===== src/rtl/flag_branch_unit_pkg.sv =====
// Shared definitions for the WISC flag register / branch resolution path:
// condition codes, flag write masks and the branch FSM state encoding.
package flag_branch_unit_pkg;

    localparam logic [2:0] COND_NEQ    = 3'b000;
    localparam logic [2:0] COND_EQ     = 3'b001;
    localparam logic [2:0] COND_GT     = 3'b010;
    localparam logic [2:0] COND_LT     = 3'b011;
    localparam logic [2:0] COND_GTE    = 3'b100;
    localparam logic [2:0] COND_LTE    = 3'b101;
    localparam logic [2:0] COND_OVFL   = 3'b110;
    localparam logic [2:0] COND_UNCOND = 3'b111;

    // flag_we bit order is {N,Z,V}
    localparam logic [2:0] FWE_ALL  = 3'b111;
    localparam logic [2:0] FWE_Z    = 3'b010;
    localparam logic [2:0] FWE_NONE = 3'b000;

    typedef enum logic [1:0] {
        IDLE    = 2'd0,
        WAIT    = 2'd1,
        RESOLVE = 2'd2
    } state_e;

endpackage


===== src/rtl/flag_branch_unit_cond_eval.sv =====
// Combinational condition-code evaluator: maps (cond, N, Z, V) to taken.
// Shared with the decode-stage predictor checker.
module branch_cond_eval
    import flag_branch_unit_pkg::*;
(
    input  logic [2:0] i_cond,
    input  logic       i_n,
    input  logic       i_z,
    input  logic       i_v,
    output logic       o_taken
);

    always_comb begin
        o_taken = 1'b0;
        case (i_cond)
            COND_NEQ:    o_taken = ~i_z;
            COND_EQ:     o_taken = i_z;
            COND_GT:     o_taken = ~i_z & ~i_n;
            COND_LT:     o_taken = i_n;
            COND_GTE:    o_taken = i_z | (~i_z & ~i_n);
            COND_LTE:    o_taken = i_n | i_z;
            COND_OVFL:   o_taken = i_v;
            COND_UNCOND: o_taken = 1'b1;
            default:     o_taken = 1'b0;
        endcase
    end

endmodule


===== src/rtl/flag_branch_unit.sv =====
// Architectural N/Z/V flag register plus conditional branch resolver.
// Branches wait out in-flight flag writers, then resolve against forwarded flags.
module flag_branch_unit
    import flag_branch_unit_pkg::*;
#(
    parameter int DW    = 16,
    parameter int IMM_W = 9
) (
    input  logic             clk,
    input  logic             rst_n,
    input  logic             alu_n,
    input  logic             alu_z,
    input  logic             alu_v,
    input  logic [2:0]       flag_we,
    input  logic             flag_pend,
    input  logic             br_req,
    output logic             br_rdy,
    input  logic             br_reg,
    input  logic [2:0]       br_cond,
    input  logic [DW-1:0]    br_pc2,
    input  logic [IMM_W-1:0] br_imm,
    input  logic [DW-1:0]    br_rs,
    output logic [2:0]       flags,
    output logic             rd_valid,
    output logic             rd_taken,
    output logic [DW-1:0]    rd_target,
    output logic             flush
);

    state_e          r_state, w_next;
    logic [2:0]      r_flags, w_eff;
    logic [2:0]      r_cond;
    logic [DW-1:0]   r_tgt, r_pc2;
    logic [DW-1:0]   w_imm_sx, w_b_tgt;
    logic            w_taken, w_accept, w_resolve;
    logic            r_rd_valid, r_rd_taken, r_flush;
    logic [DW-1:0]   r_rd_target;

    // Same-cycle flag writes are forwarded into branch evaluation
    assign w_eff     = (flag_we & {alu_n, alu_z, alu_v}) | (~flag_we & r_flags);
    assign w_imm_sx  = {{(DW-IMM_W){br_imm[IMM_W-1]}}, br_imm};
    assign w_b_tgt   = br_pc2 + (w_imm_sx << 1);
    assign w_accept  = (r_state == IDLE) & br_req;
    assign w_resolve = (r_state == RESOLVE);

    branch_cond_eval u_cond (
        .i_cond  (r_cond),
        .i_n     (w_eff[2]),
        .i_z     (w_eff[1]),
        .i_v     (w_eff[0]),
        .o_taken (w_taken)
    );

    always_ff @(posedge clk or negedge rst_n) begin
        if (!rst_n) r_state <= IDLE;
        else        r_state <= w_next;
    end

    always_comb begin
        w_next = r_state;
        case (r_state)
            IDLE:    if (br_req)     w_next = flag_pend ? WAIT : RESOLVE;
            WAIT:    if (!flag_pend) w_next = RESOLVE;
            RESOLVE: w_next = IDLE;
            default: w_next = IDLE;
        endcase
    end

    always_comb begin
        br_rdy = 1'b0;
        if (r_state == IDLE) br_rdy = 1'b1;
    end

    always_ff @(posedge clk or negedge rst_n) begin
        if (!rst_n) begin
            r_flags     <= 3'b000;
            r_cond      <= 3'b000;
            r_tgt       <= '0;
            r_pc2       <= '0;
            r_rd_valid  <= 1'b0;
            r_rd_taken  <= 1'b0;
            r_rd_target <= '0;
            r_flush     <= 1'b0;
        end else begin
            r_flags    <= w_eff;
            r_rd_valid <= w_resolve;
            r_flush    <= w_resolve & w_taken;
            // Target is flag-independent, so it is computed once at accept
            if (w_accept) begin
                r_cond <= br_cond;
                r_pc2  <= br_pc2;
                r_tgt  <= br_reg ? br_rs : w_b_tgt;
            end
            if (w_resolve) begin
                r_rd_taken  <= w_taken;
                r_rd_target <= w_taken ? r_tgt : r_pc2;
            end
        end
    end

    assign flags     = r_flags;
    assign rd_valid  = r_rd_valid;
    assign rd_taken  = r_rd_taken;
    assign rd_target = r_rd_target;
    assign flush     = r_flush;

endmodule


===== config.mk =====
export PLATFORM = ihp-sg13g2
export DESIGN_NAME = flag_branch_unit
export DESIGN_NICKNAME = d
export VERILOG_FILES = /design/src/rtl/flag_branch_unit_pkg.sv /design/src/rtl/flag_branch_unit_cond_eval.sv /design/src/rtl/flag_branch_unit.sv
export SDC_FILE = /design/constraint.sdc
export NUM_CORES = 1
export LEC_CHECK = 0
export BUFFER_PORTS_ARGS = -buffer_cell sg13g2_buf_1
export CAP_MARGIN = 10
export CORE_MARGIN = 20
export CORE_UTILIZATION = 50
export DETAILED_ROUTE_END_ITERATION = 8
export PLACE_DENSITY = 0.82
export SLEW_MARGIN = 30
export SYNTH_ARGS = -nofsm -noshare
export SYNTH_HDL_FRONTEND = slang
export SYNTH_SLANG_ARGS = --single-unit

===== constraint.sdc =====
create_clock -name clk -period 2.1 [get_ports clk]
set_input_delay 0.21 -clock clk [delete_from_list [all_inputs] [get_ports clk]]
set_output_delay 0.21 -clock clk [all_outputs]
set_load 0.005 [all_outputs]

==> impl_metrics.py, run 1 <==
metrics = {
    "status": {
        "status": "finished with violations",
        "violations": "fanout limit",
    },
    "synthesis": {
        "seq_area_frac_synth": 0.4929,
        "syn_inst": 322,
        "yosysWarnings": 1,
        "synth.top_cell.area_share": 0.4929,
        "synth.ff_latch_count": 59,
        "synth_ff_type": "dfrbpq_1",
        "netlist_area_um2": 5864,
        "avgSynthCellArea_um2": 18.21,
        "ys_types": 30,
        "syn_nets": 377,
        "yosys.area.top_type": "dfrbpq_1",
        "ys_top_cells_by_area": "dfrbpq_1, mux2_1, nand2_1, o21ai_1, xnor2_1",
    },
    "timing": {
        "tightest_slew_ps": 379.7,
        "fin_crit_ps": 1612,
        "finalHoldViolCount": 0,
        "setup_viol": 0,
        "drv_slew": 0,
        "rsz0062_at_grt": "no",
        "fin_crit_sh": 0.7678,
        "fmax_mhz": 620.2,
        "fin_setup_tns_ps": 0,
        "relSlewSlack": 0.8485,
        "fin_skew_ps": 5.274,
        "drv_fanout": 1,
    },
    "grt": {
        "grt_pass1_vias": 2716,
        "grt_max_degree": 17,
        "grt_remaining_overflow": 0,
        "antenna_found_initial": 0,
        "track_usage": 0.07151,
        "grt_pass1_wl_mm": 17.22,
    },
    "routing": {
        "postRouteAntennaNets": 0,
        "wl_per_cell_um": 26.03,
        "wl_mm": 11.27,
        "vias_per_cell": 5.993,
        "post-route-drc-count": 0,
        "dr_wl_metal3_mm": 4.815,
        "drt_iter0_markers": 90,
        "route.vias.total": 2595,
        "dr.pass1.iters": 4,
        "wl_metal2_mm": 6.250,
        "metal4_length_um": 205,
    },
    "floorplan": {
        "coreArea_um2": 11020,
        "ios": 78,
        "fp-row-count": 27,
        "dieArea_um2": 21990,
        "die_w_um": 148.3,
        "nWellTaps": 0,
        "start_util": 0.5320,
        "die_h_um": 148.3,
    },
    "clock_tree": {
        "tritoncts": "done",
        "cts_hold_buf": 0,
        "cts_resized": 0,
        "clock_path_buffers": 2,
        "cts_setup_buffers": 0,
        "clock_latency_ps": 330,
        "cts_max_level": 4,
        "root_buffer": "buf_4",
        "clock-sinks": 59,
        "cts_inserted_buffers": 17,
        "clk_pin_slew_worst_paths_ps": 30,
    },
    "worst_hold_path": {
        "hp-class": "in2reg",
        "min_to": "r_state[1]",
        "min-delay-start": "flag_pend",
        "holdPathStages": 2,
    },
    "cells_and_area": {
        "num_antenna_cells": 0,
        "final_cells": 433,
        "regArea_um2": 2890,
        "drive_gt1_frac": 0.06005,
        "multi_input_area_um2": 2762,
        "area_growth_pct": 17.64,
        "final_cell_area_um2": 6898,
        "nets": 485,
        "fill_cells": 575,
    },
    "placement": {
        "place_inst": 411,
        "portBuffers": 77,
        "gp_congestion": 0.5020,
        "hpwl_mm": 8.955,
        "placed_area_um2": 6479,
    },
    "setup_path": {
        "critPathLaunchType": "primary input",
        "worstPathRequired_ps": 2310,
        "r2r_cells": 9,
        "r2r_end": "rd_target[8]",
        "r2r-start": "flags[2]",
        "regToRegSetupSlack_ps": 610,
        "path_class": "in2reg",
        "cp-startpoint": "br_pc2[3]",
        "path_max_fanout": 8,
        "end_kind": "flip-flop",
        "crit_arrival_ps": 1820,
    },
    "power_and_ir_drop": {
        "powerDensity_nw_per_um2": 511.9,
        "power.leakage_nw": 296.7,
        "vdd_drop_max_mv": 4.625,
    },
    "job": {
        "max-cap-violations": 0,
    },
}
## cell usage after synthesis, types with 6 or more instances
library cell,n
nand3_1,11
a21oi_1,16
o21ai_1,23
xnor2_1,13
nor3_1,9
inv_1,13
mux2_1,52
nand2b_1,6
nand2_1,35
or4_1,6
buf_1,9
nor2_1,18
a21o_1,6
nand4_1,12
dfrbpq_1,59
## stage by stage
| step | power (W) | util | setup slack (ps) | hold WS, ps |
|---|---|---|---|---|
| global placement | 0.002638 | 0.5878 | 250.0 | 273.1 |
| global route | 0.003682 | 0.6258 | 432.1 | 6.542 |
| detailed placement | 0.002659 | 0.5878 | 182.9 | 276.3 |
| finish | 0.003532 | 0.6258 | 487.6 | 15.67 |
| CTS | 0.003561 | 0.6258 | 523.4 | 2.291 |
| floorplan | 0.002414 | - | 512.2 | 261.6 |
## kinds of logic after synthesis
| family | after synthesis | synth area share |
|---|---|---|
| compound gates | 49 | 0.08198 |
| flops | 59 | 0.4929 |
| xor+xnor | 16 | 0.03960 |
| mux | 57 | 0.1779 |
| simple gates | 113 | 0.1714 |
| buf+inv | 28 | 0.03620 |
## placed cells by master (no fill, tap or decap), types with 2 or more instances in the layout
cell type and instances:
a22oi_1 2, and2_1 3, nor3_1 9, buf_1 103, dfrbpq_1 59, nand4_1 12, xnor2_1 13, nor2b_1 3
a221oi_1 2, or2_1 4, nor2_1 18, nand2_1 35, o21ai_1 23, or4_1 6, nand2b_1 6, xor2_1 3
a21o_1 6, mux2_2 5, mux2_1 52, buf_8 16, nand3_1 11, a21oi_1 16, inv_1 18
## how the worst max path moves through the flow
| stage | to | depth (start not counted) |
|---|---|---|
| after floorplan | r_tgt[14] | 8 |
| after global placement | r_tgt[13] | 9 |
| after detailed placement | r_tgt[13] | 9 |
| final | r_tgt[13] | 9 |
| after CTS | r_tgt[13] | 9 |
| after global routing | r_tgt[13] | 9 |
## where the power goes
group	internal, W	switching (W)
clock network	0.000579	0.000313
registers	0.00191	0.0000963
logic	0.000353	0.000278
## final cells by class
| cell class | count | area share |
|---|---|---|
| Clock buffer | 17 | 0.05681 |
| Inverter | 13 | 0.01026 |
| Clock inverter | 5 | 0.003945 |
| Multi-Input combinational cell | 235 | 0.4003 |
| Timing Repair Buffer | 104 | 0.1097 |
| Sequential cell | 59 | 0.4190 |
## metal layers
layer / up-vias / share of wire / track usage
Metal1: 1402 / - / -
Metal5: - / 0 / 0
Metal4: 0 / 0.018 / 0.001486
Metal3: 37 / 0.43 / 0.1048
Metal2: 1156 / 0.55 / 0.1906
## registers in the layout, indices dropped and copies added, names as in the netlist
name / count
r_pc2: 16
r_tgt: 16
rd_target: 16
flags: 3
r_cond: 3
r_state: 2
flush: 1
rd_taken: 1
rd_valid: 1
## worst max-delay path, cell delays in order
cell	delay (ps)
buf_1	90
or2_2	160
and3_1	90
a221oi_1	340
nor3_1	140
nor3_2	310
mux2_2	260
or4_1	170
nand4_1	50
No activity file was read; power rests on OpenSTA's default activity.
==> run 2, diff against run 1 <==
Clock period 2.1 ns to 1.63 ns, I/O delays scaled along.
==> run 2 against run 1 <==
  * The flow still finishes with violations (fanout limit)
  * Non-clock buffer count increased by 12
  * Final area up 2.5%
  * Clock power increased by 29%
  * Routed wire length up 0.98%
  * Critical path depth unchanged
==> impl_metrics.py, run 2 (synthesis gave the netlist of run 1 again) <==
metrics = {
    "status": {
        "status": "finished with violations",
        "violations": "fanout limit",
    },
    "routing": {
        "drt_iter0_markers": 103,
        "wl_per_cell_um": 25.58,
        "post-route-drc-count": 0,
        "wl_mm": 11.38,
        "route.vias.total": 2657,
        "postRouteAntennaNets": 0,
        "dr.pass1.iters": 4,
        "vias_per_cell": 5.971,
    },
    "clock_tree": {
        "clock-sinks": 59,
        "cts_max_level": 4,
        "root_buffer": "buf_4",
        "clock_path_buffers": 2,
        "tritoncts": "done",
        "cts_inserted_buffers": 17,
        "clock_latency_ps": 330,
        "cts_setup_buffers": 0,
        "clk_pin_slew_worst_paths_ps": 30,
    },
    "power_and_ir_drop": {
        "power.leakage_nw": 293.0,
        "powerDensity_nw_per_um2": 650.4,
        "vdd_drop_max_mv": 8.154,
        "total_power_w": 0.004598,
    },
    "placement": {
        "hpwl_mm": 9.078,
        "gp_congestion": 0.5018,
        "portBuffers": 77,
        "place_inst": 419,
        "pre_cts_ws_ps": -10.78,
    },
    "setup_path": {
        "end_kind": "flip-flop",
        "worstPathRequired_ps": 1840,
        "slowest_stage": "mux2_1",
        "critPathLaunchType": "flip-flop",
        "cp_common_cell": "mux2_1",
        "crit_path_max_incr_delay_ps": 240,
        "path_max_fanout": 8,
        "crit_path_cell_trace": "nor2b_1, a21oi_1, nor3_1, nor3_1, a21oi_1, mux2_1, buf_8, mux2_1, mux2_1",
        "path_class": "reg2reg",
        "crit_arrival_ps": 1660,
    },
    "grt": {
        "grt_remaining_overflow": 0,
        "grt_pass1_wl_mm": 17.45,
        "grt_max_degree": 17,
        "grt_pass1_vias": 2711,
        "track_usage": 0.07247,
        "antenna_found_initial": 0,
    },
    "timing": {
        "fin_crit_ps": 1446,
        "tightest_slew_ps": 273.7,
        "setup_viol": 0,
        "fin_skew_ps": 3.672,
        "fin_crit_sh": 0.8874,
        "drv_slew": 0,
        "rsz0062_at_grt": "no",
        "whs_ps": 46.55,
        "drv_fanout": 1,
        "relSlewSlack": 0.8909,
        "worst_slack_ps": 183.6,
        "fmax_mhz": 691.4,
        "finalHoldViolCount": 0,
    },
    "job": {
        "max-cap-violations": 0,
    },
    "cells_and_area": {
        "layout_common_cells": "buf_1, dfrbpq_1, mux2_1",
        "num_antenna_cells": 0,
        "final_core_util": 0.6413,
        "fill_cells": 549,
        "drive_gt1_frac": 0.06292,
        "final_cells": 445,
        "area_growth_pct": 20.54,
        "multi_input_area_um2": 2762,
        "final_common_cell": "buf_1",
        "regArea_um2": 2890,
        "nets": 497,
    },
    "floorplan": {
        "die_h_um": 148.3,
        "nWellTaps": 0,
        "dieArea_um2": 21990,
        "fp-row-count": 27,
        "ios": 78,
        "die_w_um": 148.3,
        "start_util": 0.5320,
        "coreArea_um2": 11020,
    },
    "worst_hold_path": {
        "hp-class": "in2reg",
    },
}
run 2: changes by cell type in the layout (fill, tap and decap cells not counted), sizes merged:
cell and delta:
buf +8, dlygate4sd3 +4
run 2: path summary, 6_finish.rpt:
path	startpoint	endpoint	slack (ps)	depth (start not counted)
max	flags[2]	rd_target[6]	180	9
min	br_pc2[0]	r_pc2[0]	50	2
max reg2reg	flags[2]	rd_target[6]	180	9
min reg2reg	r_tgt[1]	r_tgt[1]	280	2
max in group asynchronous	rst_n	r_tgt[5]	980	3
min in group asynchronous	rst_n	r_pc2[10]	90	1
run 2: worst max-delay path, delay by kind of cell (launching register included):
family,cells,cell delay (ps)
muxes,3,530
and+or+nand+nor,3,310
DFF,1,180
AOI/OAI and AO/OA,2,160
buffers and inverters,1,150
run 2: where the power goes:
group / switching [W] / internal (W)
combinational: 0.000369 / 0.000494
sequential: 0.000122 / 0.00246
clock: 0.000403 / 0.000746
total: 0.000894 / 0.00370
run 2: repair_timing:
action | in CTS | in global routing
hold buffers | 2 | 2
resized for setup | 0 | 0
endpoints found under the hold margin | 3 | 2
endpoints found under the setup margin | 0 | 0
run 2: stage by stage:
stage	instance area, um^2	TNS [ps]
2_1_floorplan	5864	0
3_3_place_gp	6584	0
3_5_place_dp	6584	-10.78
4_1_cts	7036	0
5_1_grt	7069	0
6_report	7069	0
run 2: metal layers:
metal / GRT usage / wire, um / up-vias
Metal1: - / - / 1427
Metal2: 0.1896 / 6279 / 1183
Metal3: 0.1101 / 4856 / 47
Metal4: 0 / 247 / 0
Metal5: 0 / 0 / -
run 2: layout make-up:
cell class | instances | area share
clock buffer | 17 | 0.05544
timing repair buffer | 116 | 0.1312
inverter | 13 | 0.01001
sequential | 59 | 0.4089
multi-input combinational | 235 | 0.3907
clock inverter | 5 | 0.003850
==> run 3, diff against run 2 <==
Settings changed: CELL_PAD_IN_SITES_DETAIL_PLACEMENT set to 1, CELL_PAD_IN_SITES_GLOBAL_PLACEMENT set to 1, CORE_UTILIZATION 50 to 40, PLACE_DENSITY 0.82 to 0.85.
Clock period 1.63 ns to 1.33 ns, I/O delays scaled along.
==> run 3 against run 2 <==
  * The flow still finishes with violations (fanout limit)
  * Hold slack got worse by 26 ps
  * Cell count rose by 7.4%
  * Routed wire length up 20%
  * Critical endpoint is now rd_target[3]
  * Highest routed layer is now Metal5
==> impl_metrics.py, run 3 (synthesis gave the netlist of run 1 again) <==
metrics = {
    "grt": {
        "grt_pass1_vias": 3075,
        "grt_remaining_overflow": 0,
        "track_usage": 0.07245,
        "antenna_found_initial": 0,
        "grt_pass1_wl_mm": 21.06,
        "grt_max_degree": 17,
    },
    "routing": {
        "metal4_length_um": 287,
        "wl_per_cell_um": 28.54,
        "drt_iter0_markers": 174,
        "wl_metal2_mm": 8.038,
        "vias_per_cell": 6.050,
        "post-route-drc-count": 0,
        "route.vias.total": 2892,
        "dr.pass1.iters": 4,
        "dr_wl_metal3_mm": 5.292,
        "highest_layer": "Metal5",
        "wl_mm": 13.64,
        "postRouteAntennaNets": 0,
    },
    "setup_path": {
        "critPathCapture": "rd_target[3]",
        "slowest_stage": "dfrbpq_2",
        "cp-startpoint": "flags[1]",
        "r2r_end": "rd_target[3]",
        "path_class": "reg2reg",
        "crit_path_cell_trace": "mux2_2, nor2_2, a21oi_2, o21ai_1, mux2_2, buf_8, mux2_1, mux2_1",
        "regToRegSetupSlack_ps": 30,
        "crit_path_max_incr_delay_ps": 180,
        "critPathLaunchType": "flip-flop",
        "end_kind": "flip-flop",
        "worstPathRequired_ps": 1550,
        "r2r_cells": 8,
        "path_max_fanout": 8,
        "crit_arrival_ps": 1510,
        "r2r-start": "flags[1]",
    },
    "timing": {
        "relSlewSlack": 0.9073,
        "fin_crit_sh": 0.9756,
        "finalHoldViolCount": 0,
        "drv_fanout": 1,
        "fin_skew_ps": 3.679,
        "tightest_slew_ps": 232.4,
        "setup_viol": 0,
        "fmax_mhz": 770.7,
        "fin_crit_ps": 1298,
        "drv_slew": 0,
    },
    "clock_tree": {
        "cts_max_level": 4,
        "clk_pin_slew_worst_paths_ps": 30,
        "clock-sinks": 59,
        "cts_inserted_buffers": 17,
        "tritoncts": "done",
        "clock_latency_ps": 330,
        "root_buffer": "buf_4",
        "clock_path_buffers": 2,
    },
    "placement": {
        "gp_congestion": 0.4922,
        "place_inst": 448,
        "hpwl_mm": 10.69,
        "placed_area_um2": 6851,
        "portBuffers": 77,
    },
    "worst_hold_path": {
        "hp-class": "in2reg",
    },
    "cells_and_area": {
        "multi_input_area_um2": 2796,
        "nets": 530,
        "final_common_cell": "buf_1",
        "fill_cells": 974,
        "final_cell_area_um2": 7423,
        "drive_gt1_frac": 0.09623,
        "num_antenna_cells": 0,
        "regArea_um2": 2894,
        "layout_common_cells": "buf_1, dfrbpq_1, mux2_1",
        "area_growth_pct": 26.58,
        "final_cells": 478,
    },
    "floorplan": {
        "fp-row-count": 31,
        "start_util": 0.4154,
        "die_h_um": 161.1,
        "coreArea_um2": 14120,
        "die_w_um": 161.1,
        "ios": 78,
        "dieArea_um2": 25950,
        "nWellTaps": 0,
    },
    "status": {
        "violations": "fanout limit",
        "status": "finished with violations",
    },
    "job": {
        "max-cap-violations": 0,
    },
    "power_and_ir_drop": {
        "vdd_drop_max_mv": 11.92,
        "powerDensity_nw_per_um2": 777.0,
        "power.leakage_nw": 413.0,
    },
}
==> run 3: cell types whose count changed in the layout (fill, tap and decap cells not counted), moves of 2 or more <==
cell | before | now
a21oi_1 | 16 | 13
mux2_1 | 52 | 50
buf_1 | 109 | 133
dlygate4sd3_1 | 4 | 6
buf_8 | 19 | 22
a21oi_2 | 0 | 3
dfrbpq_1 | 59 | 57
mux2_2 | 5 | 7
buf_2 | 0 | 4
dfrbpq_2 | 0 | 2
==> run 3: critical path: cells and delay by family, from the launching register on <==
| family | cells | cell delay (ps) |
|---|---|---|
| AOI/OAI and AO/OA | 2 | 170 |
| and+or+nand+nor | 1 | 80 |
| DFF | 1 | 180 |
| muxes | 4 | 620 |
| buffers and inverters | 1 | 110 |
==> run 3: timing repair <==
action	CTS	global route
pin swaps	0	3
endpoints found under the hold margin	6	1
hold buffers	5	1
setup buffers	0	2
setup endpoints to repair	15	15
gates resized for setup	2	9
==> run 3: layer usage <==
metal,track usage,vias up
Metal5,0,-
Metal4,0,2
Metal3,0.1010,57
Metal2,0.2011,1346
Metal1,-,1487
==> run 3: power breakdown <==
group          total (W)  switching (W)  internal, W
combinational    0.00115       0.000500     0.000652
clock            0.00144       0.000522     0.000916
sequential       0.00318       0.000157      0.00302
total            0.00577        0.00118      0.00459
==> run 3: stage by stage <==
stage	power (W)	hold slack [ps]	utilization	TNS, ps	worst slack (ps)
after floorplan	0.003820	191.1	-	-687.2	-128.7
after global placement	0.004265	266.2	0.4853	-894.8	-139.9
after detailed placement	0.004325	275.1	0.4853	-2412	-184.2
after CTS	0.005802	2.322	0.5213	0	13.90
after global routing	0.006032	1.611	0.5258	-47.56	-12.22
final	0.005767	21.05	0.5258	0	32.46
==> run 3: area by class of cell <==
class	instances	share of cell area
Timing Repair Buffer	149	0.1672
Clock inverter	5	0.003667
Multi-Input combinational cell	235	0.3767
Inverter	13	0.009778
Sequential cell	59	0.3899
Clock buffer	17	0.05280
==> run 3: how the worst min path moves through the flow <==
stage | from | end | cells past startpoint
2_1_floorplan | flag_pend | r_state[1] | 1
3_3_place_gp | flag_pend | r_state[1] | 2
3_5_place_dp | flag_pend | r_state[1] | 2
4_1_cts | alu_v | flags[0] | 2
5_1_grt | alu_v | flags[0] | 2
6_report | alu_v | flags[0] | 2
